### config.mk
export PLATFORM = ihp-sg13g2
export DESIGN_NAME = alu_op_sequencer_flat
export DESIGN_NICKNAME = d
export VERILOG_FILES = /design/src/rtl/alu_op_sequencer_if.sv /design/src/rtl/alu_op_sequencer.sv /design/src/flat_wrapper.sv
export SDC_FILE = /design/constraint.sdc
export NUM_CORES = 1
export LEC_CHECK = 0
export BUFFER_PORTS_ARGS = -buffer_cell sg13g2_buf_2
export CAP_MARGIN = 20
export CORE_MARGIN = 22
export CORE_UTILIZATION = 45
export DETAILED_ROUTE_END_ITERATION = 10
export PLACE_DENSITY = 0.78
export RECOVER_POWER = 50
export REMOVE_ABC_BUFFERS = 1
export SETUP_SLACK_MARGIN = 0.1
export SLEW_MARGIN = 5
export SYNTH_ARGS = -nofsm -noshare
export SYNTH_HDL_FRONTEND = slang
export SYNTH_SLANG_ARGS = --single-unit
### constraint.sdc
create_clock -name clk_i -period 2 [get_ports clk_i]
set_clock_uncertainty 0.2 [all_clocks]
set_input_delay 0.1 -clock clk_i [delete_from_list [all_inputs] [get_ports clk_i]]
set_output_delay 0.1 -clock clk_i [all_outputs]
set_load 0.1 [all_outputs]
### src/rtl/alu_op_sequencer_if.sv
// alu_op_sequencer_if: instruction handshake and completion status between source and sequencer
interface alu_op_sequencer_if;
    logic       instr_valid;
    logic       instr_ready;
    logic [3:0] opcode;
    logic [3:0] operand;
    logic [3:0] acc;
    logic       carry_flag;
    logic       zero_flag;
    logic       result_valid;
    logic       illegal_op;
    modport master (
        output instr_valid, opcode, operand,
        input  instr_ready, acc, carry_flag, zero_flag, result_valid, illegal_op
    );
    modport slave (
        input  instr_valid, opcode, operand,
        output instr_ready, acc, carry_flag, zero_flag, result_valid, illegal_op
    );
endinterface

### src/rtl/alu_op_sequencer.sv
// alu_op_sequencer: sequences one-hot ALU strobes per opcode and writes results back to a 4-bit accumulator
module alu_op_sequencer (
    input  logic                     clk_i,
    input  logic                     reset_i,
    alu_op_sequencer_if.slave        bus,
    output logic                     add_o,
    output logic                     sub_o,
    output logic                     lsr_o,
    output logic                     lsh_o,
    output logic                     rsh_o,
    output logic                     and_o,
    output logic                     or_o,
    output logic                     xor_o,
    output logic                     inv_o,
    output logic                     clr_o,
    output logic [3:0]               alu_in1_o,
    output logic [3:0]               alu_in2_o,
    input  logic [3:0]               alu_out_i,
    input  logic                     alu_overflow_i,
    input  logic                     alu_shift_flag_i
);
    typedef enum logic [2:0] {IDLE, EXEC, SH_LOAD, SH_EXEC, DONE} state_t;
    state_t     state_q, state_d;
    logic [3:0] op_q, op_d, opd_q, opd_d, acc_q, acc_d;
    logic       carry_q, carry_d, zero_q, zero_d;
    logic       ex;
    always_ff @(posedge clk_i) begin
        if (reset_i) begin
            state_q <= IDLE;
            op_q    <= 4'h0;
            opd_q   <= 4'h0;
            acc_q   <= 4'h0;
            carry_q <= 1'b0;
            zero_q  <= 1'b1;
        end else begin
            state_q <= state_d;
            op_q    <= op_d;
            opd_q   <= opd_d;
            acc_q   <= acc_d;
            carry_q <= carry_d;
            zero_q  <= zero_d;
        end
    end
    always_comb begin
        state_d = state_q;
        op_d    = op_q;
        opd_d   = opd_q;
        acc_d   = acc_q;
        carry_d = carry_q;
        zero_d  = zero_q;
        case (state_q)
            IDLE: if (bus.instr_valid) begin
                op_d    = bus.opcode;
                opd_d   = bus.operand;
                state_d = (bus.opcode == 4'h9 || bus.opcode == 4'hA) ? SH_LOAD : EXEC;
            end
            EXEC: begin
                // NOP and illegal opcodes leave acc and both flags untouched
                if (op_q inside {[4'h1:4'h8]}) begin
                    acc_d   = (op_q == 4'h1) ? opd_q : alu_out_i;
                    carry_d = (op_q == 4'h2 || op_q == 4'h3) ? alu_overflow_i : 1'b0;
                    zero_d  = (acc_d == 4'h0);
                end
                state_d = DONE;
            end
            SH_LOAD: state_d = SH_EXEC;
            SH_EXEC: begin
                acc_d   = alu_out_i;
                carry_d = alu_shift_flag_i;
                zero_d  = (alu_out_i == 4'h0);
                state_d = DONE;
            end
            DONE:    state_d = IDLE;
            default: state_d = IDLE;
        endcase
    end
    assign ex    = (state_q == EXEC);
    assign add_o = ex && op_q == 4'h2;
    assign sub_o = ex && op_q == 4'h3;
    assign and_o = ex && op_q == 4'h4;
    assign or_o  = ex && op_q == 4'h5;
    assign xor_o = ex && op_q == 4'h6;
    assign inv_o = ex && op_q == 4'h7;
    assign clr_o = ex && op_q == 4'h8;
    assign lsr_o = (state_q == SH_LOAD);
    assign lsh_o = (state_q == SH_EXEC) && op_q == 4'h9;
    assign rsh_o = (state_q == SH_EXEC) && op_q == 4'hA;
    assign alu_in1_o        = acc_q;
    assign alu_in2_o        = opd_q;
    assign bus.instr_ready  = (state_q == IDLE) && !reset_i;
    assign bus.acc          = acc_q;
    assign bus.carry_flag   = carry_q;
    assign bus.zero_flag    = zero_q;
    assign bus.result_valid = (state_q == DONE);
    assign bus.illegal_op   = (state_q == DONE) && op_q > 4'hA;
endmodule

### src/flat_wrapper.sv
// flat-port wrapper written by rule: the top's interface ports become plain ports
module alu_op_sequencer_flat 
  (clk_i, reset_i, add_o, sub_o, lsr_o, lsh_o, rsh_o, and_o, or_o, xor_o, inv_o, clr_o, alu_in1_o, alu_in2_o, alu_out_i, alu_overflow_i, alu_shift_flag_i, bus_instr_valid, bus_opcode, bus_operand, bus_instr_ready, bus_acc, bus_carry_flag, bus_zero_flag, bus_result_valid, bus_illegal_op);
  alu_op_sequencer_if bus_i ();
  input  logic clk_i;
  input  logic reset_i;
  output logic add_o;
  output logic sub_o;
  output logic lsr_o;
  output logic lsh_o;
  output logic rsh_o;
  output logic and_o;
  output logic or_o;
  output logic xor_o;
  output logic inv_o;
  output logic clr_o;
  output logic [3:0] alu_in1_o;
  output logic [3:0] alu_in2_o;
  input  logic [3:0] alu_out_i;
  input  logic alu_overflow_i;
  input  logic alu_shift_flag_i;
  input wire logic [$bits(bus_i.instr_valid)-1:0] bus_instr_valid;
  input wire logic [$bits(bus_i.opcode)-1:0] bus_opcode;
  input wire logic [$bits(bus_i.operand)-1:0] bus_operand;
  output wire logic [$bits(bus_i.instr_ready)-1:0] bus_instr_ready;
  output wire logic [$bits(bus_i.acc)-1:0] bus_acc;
  output wire logic [$bits(bus_i.carry_flag)-1:0] bus_carry_flag;
  output wire logic [$bits(bus_i.zero_flag)-1:0] bus_zero_flag;
  output wire logic [$bits(bus_i.result_valid)-1:0] bus_result_valid;
  output wire logic [$bits(bus_i.illegal_op)-1:0] bus_illegal_op;
  assign bus_i.instr_valid = bus_instr_valid;
  assign bus_i.opcode = bus_opcode;
  assign bus_i.operand = bus_operand;
  assign bus_instr_ready = bus_i.instr_ready;
  assign bus_acc = bus_i.acc;
  assign bus_carry_flag = bus_i.carry_flag;
  assign bus_zero_flag = bus_i.zero_flag;
  assign bus_result_valid = bus_i.result_valid;
  assign bus_illegal_op = bus_i.illegal_op;
  alu_op_sequencer u_core (.clk_i(clk_i), .reset_i(reset_i), .bus(bus_i), .add_o(add_o), .sub_o(sub_o), .lsr_o(lsr_o), .lsh_o(lsh_o), .rsh_o(rsh_o), .and_o(and_o), .or_o(or_o), .xor_o(xor_o), .inv_o(inv_o), .clr_o(clr_o), .alu_in1_o(alu_in1_o), .alu_in2_o(alu_in2_o), .alu_out_i(alu_out_i), .alu_overflow_i(alu_overflow_i), .alu_shift_flag_i(alu_shift_flag_i));
endmodule
==> flow_metrics.tcl, run 1 <==
set metrics [dict create \
    critPathArrivalTime_ns 1.58 \
    place_ws_ns 0.6343 \
    core-area_sq_mm 0.004226 \
    area_growth_pct 38.36 \
    grt.overflow.total 0 \
    syn_inst 128 \
    yosys_warnings 1 \
    min_period_over_period_pct 85.16 \
    synth_top_area_cell "dfrbpq_1" \
    initial_utilization_pct 46.67 \
    slew_headroom_pct 82.74 \
    die_h_um 110.2 \
    dr_total_vias 1158 \
    tap_cells 0 \
    crit_chain "nor2_1, nand3_1, mux2_1, nor2_1, dlygate4sd3_1" \
    pin_count 44 \
    syn_area_sq_mm 0.001972 \
    final_net_count 225 \
    synth_most_common_cell "nor4_1" \
    tns_ns 0 \
    dieArea_sq_mm 0.01214 \
    firstDrtPassIters 4 \
    synth_ff_type "dfrbpq_1" \
    io_buffers 43 \
    drt_iter0_drc 96 \
    worst_path_largest_cell_delay_ns 0.39 \
    cp.required_ns 1.88 \
    antenna_found_initial 0 \
    dp_hpwl_um 3751 \
    grt_max_degree 9 \
    routed.top_layer "Metal4" \
    final-setup-viol-count 0 \
    syn_avg_cell_area_sq_um 15.41 \
    cp_slowest_cell "nand3_1" \
    p_leak_uw 0.1039 \
    pwr-share-clk_pct 15.8 \
    diodes 0 \
    cts_tree "built" \
    fmaxAchievable_ghz 0.5871 \
    status "finished clean" \
    track_usage_pct 5.756 \
    numCtsBuffers 5 \
    grt_pass1_vias 1222 \
    clkTransAtPathRegs_ns 0.06 \
    drive_above_1_share_pct 14.35 \
    critical_path_class "reg2reg" \
    die_w_um 110.2 \
    final_util_pct 64.58 \
    gp_congestion 0.5532 \
    clock_latency_ns 0.19 \
    slew_violations 0 \
    routed_wl_um 4742 \
    critPathCaptureType "register" \
    wl_metal3_um 2159 \
    intPower_uw 613.4 \
    viasPerCell 5.541 \
    final_cells 209 \
    postRouteAntennaNets 0 \
    irDropWorstVdd_mv 2.573 \
    cpMostUsedCell "nor2_1" \
    hold_class "in2reg" \
    powerDensity_mw_per_mm2 316.5 \
    synth_top_area_share_pct 42.23 \
    synth_common_cells "nor4_1, dfrbpq_1, and2_1" \
    start_kind "register" \
    postCtsSetupRepairBufs 0 \
    combPwrFrac_pct 26.6 \
    wl_per_cell_um 22.69 \
    wl_metal4_um 60 \
    switching_share_pct 28.96 \
    grt_setup_unrepaired "false" \
    ctsResizeCount 0 \
    hold_viol 0 \
    cts-root-buf "buf_2" \
    clockBufferDepth 2 \
    finalPower_uw 863.6 \
    dp_cells 185 \
    cp_max_fo 8 \
    seq_area_frac_synth_pct 42.23 \
    clock_sinks 17 \
    htreeDepth 2 \
    rows 17 \
    p_sw_uw 250.1 \
    grt_pass1_wl_um 7696 \
    drcViolationCount 0 \
    drv_fanout 0 \
    p_seq_share_pct 57.6 \
    synth_area_leaders "dfrbpq_1, nor4_1, mux2_1" \
    synthDistinctLibCells 25 \
    setup_ws_ns 0.2967 \
    drv_cap 0 \
    ys_ff_latch 17 \
    period_minus_slack_ns 1.703 \
    worst_slew_pin_slew_ns 0.4329 \
    drt-metal2-wl_um 2522 \
]
## power by group through the flow
| stage | combinational [uW] | clock [uW] | sequential [uW] |
|---|---|---|---|
| global placement | 212 | 0 | 505 |
| floorplan | 91.9 | 0 | 573 |
| global route | 246 | 153 | 499 |
| detailed placement | 214 | 0 | 506 |
| CTS | 234 | 139 | 499 |
| finish | 230 | 136 | 498 |
## final cells by class
type	count	area, sq um
sequential	17	832.8
clock inverter	3	16.33
multi-input combinational	94	1003
clock buffer	5	45.36
inverter	6	32.66
timing repair buffer	67	675.0
tie	17	123.4
fill	247	1497
## metrics by stage
stage	hold WS (ns)	cell area [sq um]
floorplan	-0.04415	1999
global placement	0.05497	2448
detailed placement	0.05924	2448
CTS	0.05421	2771
global route	0.05860	2729
finish	0.05814	2729
## critical path: cells and delay by family, from the launching register on
family | cells | cell delay [ns]
simple gates | 3 | 0.57
buf+inv | 1 | 0.36
flops | 1 | 0.24
mux | 1 | 0.22
## per-layer routing
metal | up-vias | global-route usage (%)
Metal5 | - | 0
Metal3 | 22 | 9.056
Metal1 | 612 | -
Metal2 | 524 | 14.69
Metal4 | 0 | 0
## logic make-up (layout without fill, tap and decap cells)
| kind of cell | Yosys count | after routing | share of synthesized area (%) |
|---|---|---|---|
| flip-flops | 17 | 17 | 42.23 |
| multiplexers | 8 | 8 | 7.360 |
| AO/OA/AOI/OAI | 15 | 15 | 7.176 |
| other | 1 | 17 | 0.3680 |
| buffers and inverters | 16 | 81 | 6.164 |
| AND/OR/NAND/NOR | 68 | 68 | 34.50 |
| XOR/XNOR | 3 | 3 | 2.208 |
## registers in the layout, summed over array words and instances, names as in the netlist
| register | cells |
|---|---|
| u_core.bus.carry_flag | 1 |
| u_core.bus.zero_flag | 1 |
| u_core.alu_in1_o | 4 |
| u_core.alu_in2_o | 4 |
| u_core.state_q | 3 |
| u_core.op_q | 4 |
## cells in the final DEF (no fill, tap or decap), types with 3 or more instances in the layout
| cell type | netlist | layout |
|---|---|---|
| and2_1 | 10 | 10 |
| nor3_1 | 6 | 7 |
| nand2b_1 | 8 | 8 |
| and3_1 | 4 | 4 |
| buf_1 | 9 | 27 |
| nor4_1 | 19 | 19 |
| a21oi_1 | 8 | 8 |
| o21ai_1 | 6 | 6 |
| inv_1 | 6 | 9 |
| dfrbpq_1 | 17 | 17 |
| mux2_1 | 8 | 8 |
| nand3_1 | 3 | 3 |
| tiehi | 1 | 17 |
| xnor2_1 | 3 | 3 |
| buf_2 | 0 | 29 |
| dlygate4sd3_1 | 0 | 16 |
| nor2_1 | 7 | 7 |
## worst paths after layout
check	from	endpoint	slack, ns	cells after the start
max	u_core.state_q[2]$_SDFFE_PP0P_	u_core.op_q[3]$_SDFFE_PP0P_	0.30	5
min	alu_overflow_i	u_core.bus.carry_flag$_SDFFE_PP0P_	0.06	4
max reg2reg	u_core.state_q[2]$_SDFFE_PP0P_	u_core.op_q[3]$_SDFFE_PP0P_	0.30	5
min reg2reg	u_core.state_q[0]$_SDFFE_PP0P_	u_core.state_q[1]$_SDFFE_PP0P_	0.16	1
## timing repair
item                                    4_1_cts  5_1_grt
endpoints found under the setup margin        0        0
hold buffers                                 16        0
hold endpoints to repair                     16        0
Power figures use the tool's default switching activity.
==> run 2, diff against run 1 <==
--- a/config.mk
+++ b/config.mk
@@ -5,12 +5,12 @@
 export SDC_FILE = /design/constraint.sdc
 export NUM_CORES = 1
 export LEC_CHECK = 0
-export BUFFER_PORTS_ARGS = -buffer_cell sg13g2_buf_2
-export CAP_MARGIN = 20
-export CORE_MARGIN = 22
-export CORE_UTILIZATION = 45
+export CAP_MARGIN = 10
+export CORE_AREA = 22 22 85 88
 export DETAILED_ROUTE_END_ITERATION = 10
-export PLACE_DENSITY = 0.78
+export DIE_AREA = 0 0 107 110
+export DONT_BUFFER_PORTS = 1
+export PLACE_DENSITY = 0.72
 export RECOVER_POWER = 50
 export REMOVE_ABC_BUFFERS = 1
 export SETUP_SLACK_MARGIN = 0.1
==> run 2 against run 1 <==
Effect of this change:
- register-to-register slack got worse by 0.03 ns
- first-iteration DRC count shrank 13%
- clock-buffer cell count is the same
- combinational power fell by 11%
- critical path type unchanged
- largest power group unchanged
==> flow_metrics.tcl, run 2 (same netlist as run 1, synthesis figures left out) <==
set metrics [dict create \
    status "finished clean" \
    dp_hpwl_um 3417 \
    p_seq_share_pct 60.0 \
    clkTransAtPathRegs_ns 0.06 \
    routed_wl_um 4416 \
    setup_ws_ns 0.2708 \
    worst_slew_pin_slew_ns 0.8243 \
    hold_depth 3 \
    pin_count 44 \
    irDropWorstVdd_mv 2.768 \
    wl_per_cell_um 23.74 \
    p_sw_uw 239.5 \
    period_minus_slack_ns 1.729 \
    routed.top_layer "Metal4" \
    hold_class "in2reg" \
    clockBufferDepth 2 \
    antenna_found_initial 0 \
    drv_cap 0 \
    hold_ws_ns 0.01410 \
    cts-root-buf "buf_2" \
    diodes 0 \
    cp_max_fo 8 \
    grt_setup_unrepaired "false" \
    fmaxAchievable_ghz 0.5783 \
    wl_metal3_um 1807 \
    nFillCells 218 \
    place_ws_ns 0.6060 \
    final-setup-viol-count 0 \
    track_usage_pct 5.221 \
    drt_iter0_drc 84 \
    final_util_pct 62.82 \
    firstDrtPassIters 4 \
    grt_pass1_wl_um 6696 \
    pwr-share-clk_pct 15.7 \
    final_cell_mix "buf_1, nor4_1, dlygate4sd3_1, dfrbpq_1, tiehi" \
    switching_share_pct 28.38 \
    critical_path_class "reg2reg" \
    dr_total_vias 1107 \
    die_w_um 107 \
    slew_headroom_pct 67.13 \
    numCtsBuffers 5 \
    grt_pass1_vias 1046 \
    initial_utilization_pct 48.81 \
    mostFrequentLayoutCell "buf_1" \
    clock_latency_ns 0.18 \
    postRouteAntennaNets 0 \
    p_leak_uw 0.1074 \
    combPwrFrac_pct 24.3 \
    critPathArrivalTime_ns 1.59 \
    viasPerCell 5.952 \
    cts_tree "built" \
    start_kind "register" \
    io_buffers 0 \
    area_growth_pct 28.70 \
    drt-metal2-wl_um 2466 \
    core-area_sq_mm 0.004041 \
    final_net_count 202 \
    tap_cells 0 \
    gp_congestion 0.5456 \
    hold_viol 0 \
    drcViolationCount 0 \
    critPathCaptureType "register" \
    intPower_uw 604.1 \
    tns_ns 0 \
    drive_above_1_share_pct 6.452 \
    grt_max_degree 9 \
    grt.overflow.total 0 \
    cp.required_ns 1.87 \
    worst_r2r_path_depth 5 \
    min_period_over_period_pct 86.46 \
    finalPower_uw 843.6 \
    rows 17 \
    powerDensity_mw_per_mm2 332.4 \
    slew_violations 0 \
    postCtsSetupRepairBufs 0 \
    wl_metal4_um 142 \
    clock_sinks 17 \
    dieArea_sq_mm 0.01177 \
    ctsResizeCount 0 \
    htreeDepth 2 \
    drv_fanout 0 \
    die_h_um 110 \
]
-- run 2: cell type report --
cell class | instances | area (sq um) | area share (%)
clock buffers | 5 | 45.36 | 1.787
clock inverters | 3 | 16.33 | 0.6433
inverters | 6 | 32.66 | 1.287
multi-input cells | 94 | 1003 | 39.53
flip-flops and latches | 17 | 832.8 | 32.81
tie cells | 17 | 123.4 | 4.861
repair buffers | 44 | 484.4 | 19.09
-- run 2: layer usage --
layer	track usage (%)	vias up
Metal5	0	-
Metal3	7.357	34
Metal1	-	569
Metal2	14.30	504
Metal4	0	0
-- run 2: final timing paths --
check | startpoint | end | slack, ns
max | u_core.state_q[0]$_SDFFE_PP0P_ | u_core.op_q[3]$_SDFFE_PP0P_ | 0.27
min | alu_overflow_i | u_core.bus.carry_flag$_SDFFE_PP0P_ | 0.01
max reg2reg | u_core.state_q[0]$_SDFFE_PP0P_ | u_core.op_q[3]$_SDFFE_PP0P_ | 0.27
min reg2reg | u_core.state_q[2]$_SDFFE_PP0P_ | u_core.state_q[1]$_SDFFE_PP0P_ | 0.16
-- run 2: power by group through the flow --
stage	logic, uW	clock network, uW	registers (uW)
6_report	205	132	506
5_1_grt	219	146	508
4_1_cts	207	136	506
3_5_place_dp	183	0	514
3_3_place_gp	183	0	514
2_1_floorplan	91.9	0	573
-- run 2: through the flow --
stage	std cells	cell area [sq um]
floorplan	134	1999
global placement	161	2230
detailed placement	161	2230
CTS	186	2569
global route	186	2538
finish	186	2538
-- run 2: what timing repair did --
action / 4_1_cts / 5_1_grt
setup endpoints to repair: 0 / 0
hold endpoints to repair: 17 / 0
hold buffers: 17 / 0
-- run 2: worst max-delay path: stages (launching register included) --
cell and delay, ns:
dfrbpq_1 0.24, nor2_1 0.14, nand3_1 0.40, mux2_1 0.22, nor2_1 0.05, dlygate4sd3_1 0.37
==> run 3, diff against run 2 <==
==> constraint.sdc (replaced) <==
create_clock -name clk_i -period 1.64 [get_ports clk_i]
set_clock_uncertainty 0.2 [all_clocks]
set_input_delay 0.082 -clock clk_i [delete_from_list [all_inputs] [get_ports clk_i]]
set_output_delay 0.082 -clock clk_i [all_outputs]
set_load 0.1 [all_outputs]
==> run 3 against run 2 <==
Effect of this change:
- hold slack improved by 0.053 ns
- sequential cell count unchanged
- critical path type is now reg2out
- first-iteration DRC count increased by 13%
- clock power increased by 28%
- setup slack got worse by 0.075 ns
- largest power group unchanged
- final cell count increased by 3.8%
- sequential share of layout area decreased by 0.98 points
==> flow_metrics.tcl, run 3 (same netlist as run 1, synthesis figures left out) <==
set metrics [dict create \
    ff_latch_area_sq_um 832.8 \
    tap_cells 0 \
    cp.required_ns 1.36 \
    dr_total_vias 1125 \
    fmaxAchievable_ghz 0.6922 \
    hold_viol 0 \
    pin_count 44 \
    cts_tree "built" \
    period_minus_slack_ns 1.445 \
    grt_max_degree 9 \
    die_w_um 107 \
    die_h_um 110 \
    cp_max_fo 5 \
    hold_class "in2reg" \
    critPathArrivalTime_ns 1.16 \
    viasPerCell 5.829 \
    intPower_uw 738.8 \
    dieArea_sq_mm 0.01177 \
    drv_cap 0 \
    clock_sinks 17 \
    nFillCells 216 \
    slew_headroom_pct 67.00 \
    finalPower_uw 1043 \
    routed_wl_um 4554 \
    final_net_count 209 \
    htreeDepth 2 \
    powerDensity_mw_per_mm2 398.7 \
    grt_setup_unrepaired "false" \
    clkTransAtPathRegs_ns 0.07 \
    gp_congestion 0.5400 \
    start_kind "register" \
    critPathCaptureType "primary output" \
    core-area_sq_mm 0.004041 \
    slew_violations 0 \
    worst_slew_pin_slew_ns 0.8274 \
    grt_pass1_wl_um 7149 \
    crit_family "buffers and inverters" \
    p_seq_share_pct 58.2 \
    worst-path-buf-inv 3 \
    irDropWorstVdd_mv 4.660 \
    mostFrequentLayoutCell "buf_1" \
    clockBufferDepth 2 \
    worst_path_largest_cell_delay_ns 0.25 \
    area_growth_pct 32.66 \
    firstDrtPassIters 4 \
    switching_share_pct 29.16 \
    p_leak_uw 0.1020 \
    min_period_over_period_pct 88.09 \
    cp_slowest_cell "dfrbpq_1" \
    crit_chain "buf_1, nand4_1, buf_2, nor3_1, buf_4" \
    critical_path_class "reg2out" \
    postRouteAntennaNets 0 \
    grt.overflow.total 0 \
    pwr-share-clk_pct 16.2 \
    dp_cells 165 \
    final_cells 193 \
    diodes 0 \
    cts-root-buf "buf_2" \
    design_area_sq_mm 0.002616 \
    dp_hpwl_um 3501 \
    antenna_found_initial 0 \
    hold_ws_ns 0.06695 \
    dpl-instance-area_sq_mm 0.002270 \
    final_cell_mix "buf_1, nor4_1, dlygate4sd3_1, dfrbpq_1, tiehi" \
    multiInputGateArea_sq_mm 0.001011 \
    numCtsBuffers 5 \
    initial_utilization_pct 48.81 \
    p_sw_uw 304.1 \
    grt_pass1_vias 1155 \
    status "finished clean" \
    combPwrFrac_pct 25.6 \
    final-setup-viol-count 0 \
    drt_iter0_drc 95 \
    clock_latency_ns 0.21 \
    wl_per_cell_um 23.60 \
    rows 17 \
    io_buffers 0 \
    drv_fanout 0 \
    track_usage_pct 5.652 \
    drcViolationCount 0 \
    drive_above_1_share_pct 9.326 \
    tns_ns 0 \
]
==> run 3: cell types whose count changed in the layout (fill, tap and decap cells not counted), sizes merged <==
cell | before | now
buf | 32 | 39
==> run 3: power groups by stage <==
stage,clock network (uW),registers [uW],logic [uW]
after floorplan,0,699,112
after global placement,0,615,235
after detailed placement,0,617,237
after CTS,174,607,266
after global routing,190,608,283
final,169,607,267
==> run 3: area by class of cell <==
type	instances	share of cell area [%]
Tie cell	17	4.716
Timing Repair Buffer	51	21.22
Sequential cell	17	31.83
Clock inverter	3	0.6241
Clock buffer	5	1.734
Multi-Input combinational cell	94	38.63
Inverter	6	1.248
==> run 3: routing by layer <==
metal | wire [um] | vias to the layer above | global-route usage, %
Metal2 | 2598 | 522 | 14.87
Metal3 | 1881 | 19 | 8.439
Metal5 | 0 | - | 0
Metal4 | 74 | 0 | 0
Metal1 | - | 584 | -
==> run 3: worst paths after layout <==
path                                      endpoint  cells past startpoint                            from  slack [ns]
setup / recovery                             and_o                      5     u_core.op_q[2]$_SDFFE_PP0P_        0.20
hold / removal      u_core.state_q[0]$_SDFFE_PP0P_                      4                   bus_opcode[1]        0.07
setup reg to reg  u_core.alu_in1_o[2]$_SDFFE_PP0P_                      6  u_core.state_q[1]$_SDFFE_PP0P_        0.23
hold reg to reg     u_core.state_q[1]$_SDFFE_PP0P_                      1  u_core.state_q[0]$_SDFFE_PP0P_        0.15
==> run 3: through the flow <==
stage	util [%]	worst slack [ns]
floorplan	-	-0.5939
global placement	56.17	0.2969
detailed placement	56.17	0.2405
CTS	64.57	0.1224
global route	64.75	0.1162
finish	64.75	0.1954
==> run 3: worst reg2reg max path, delay by kind of cell (launching register included) <==
kind | cells | stage delay [ns]
buffers and inverters | 2 | 0.30
AOI/OAI and AO/OA | 1 | 0.04
DFF | 1 | 0.26
and+or+nand+nor | 3 | 0.45
==> run 3: what timing repair did <==
action | in CTS | in global routing
setup buffers | 0 | 3
endpoints found under the hold margin | 17 | 0
gates resized for setup | 0 | 1
hold buffers | 17 | 0
endpoints found under the setup margin | 0 | 7
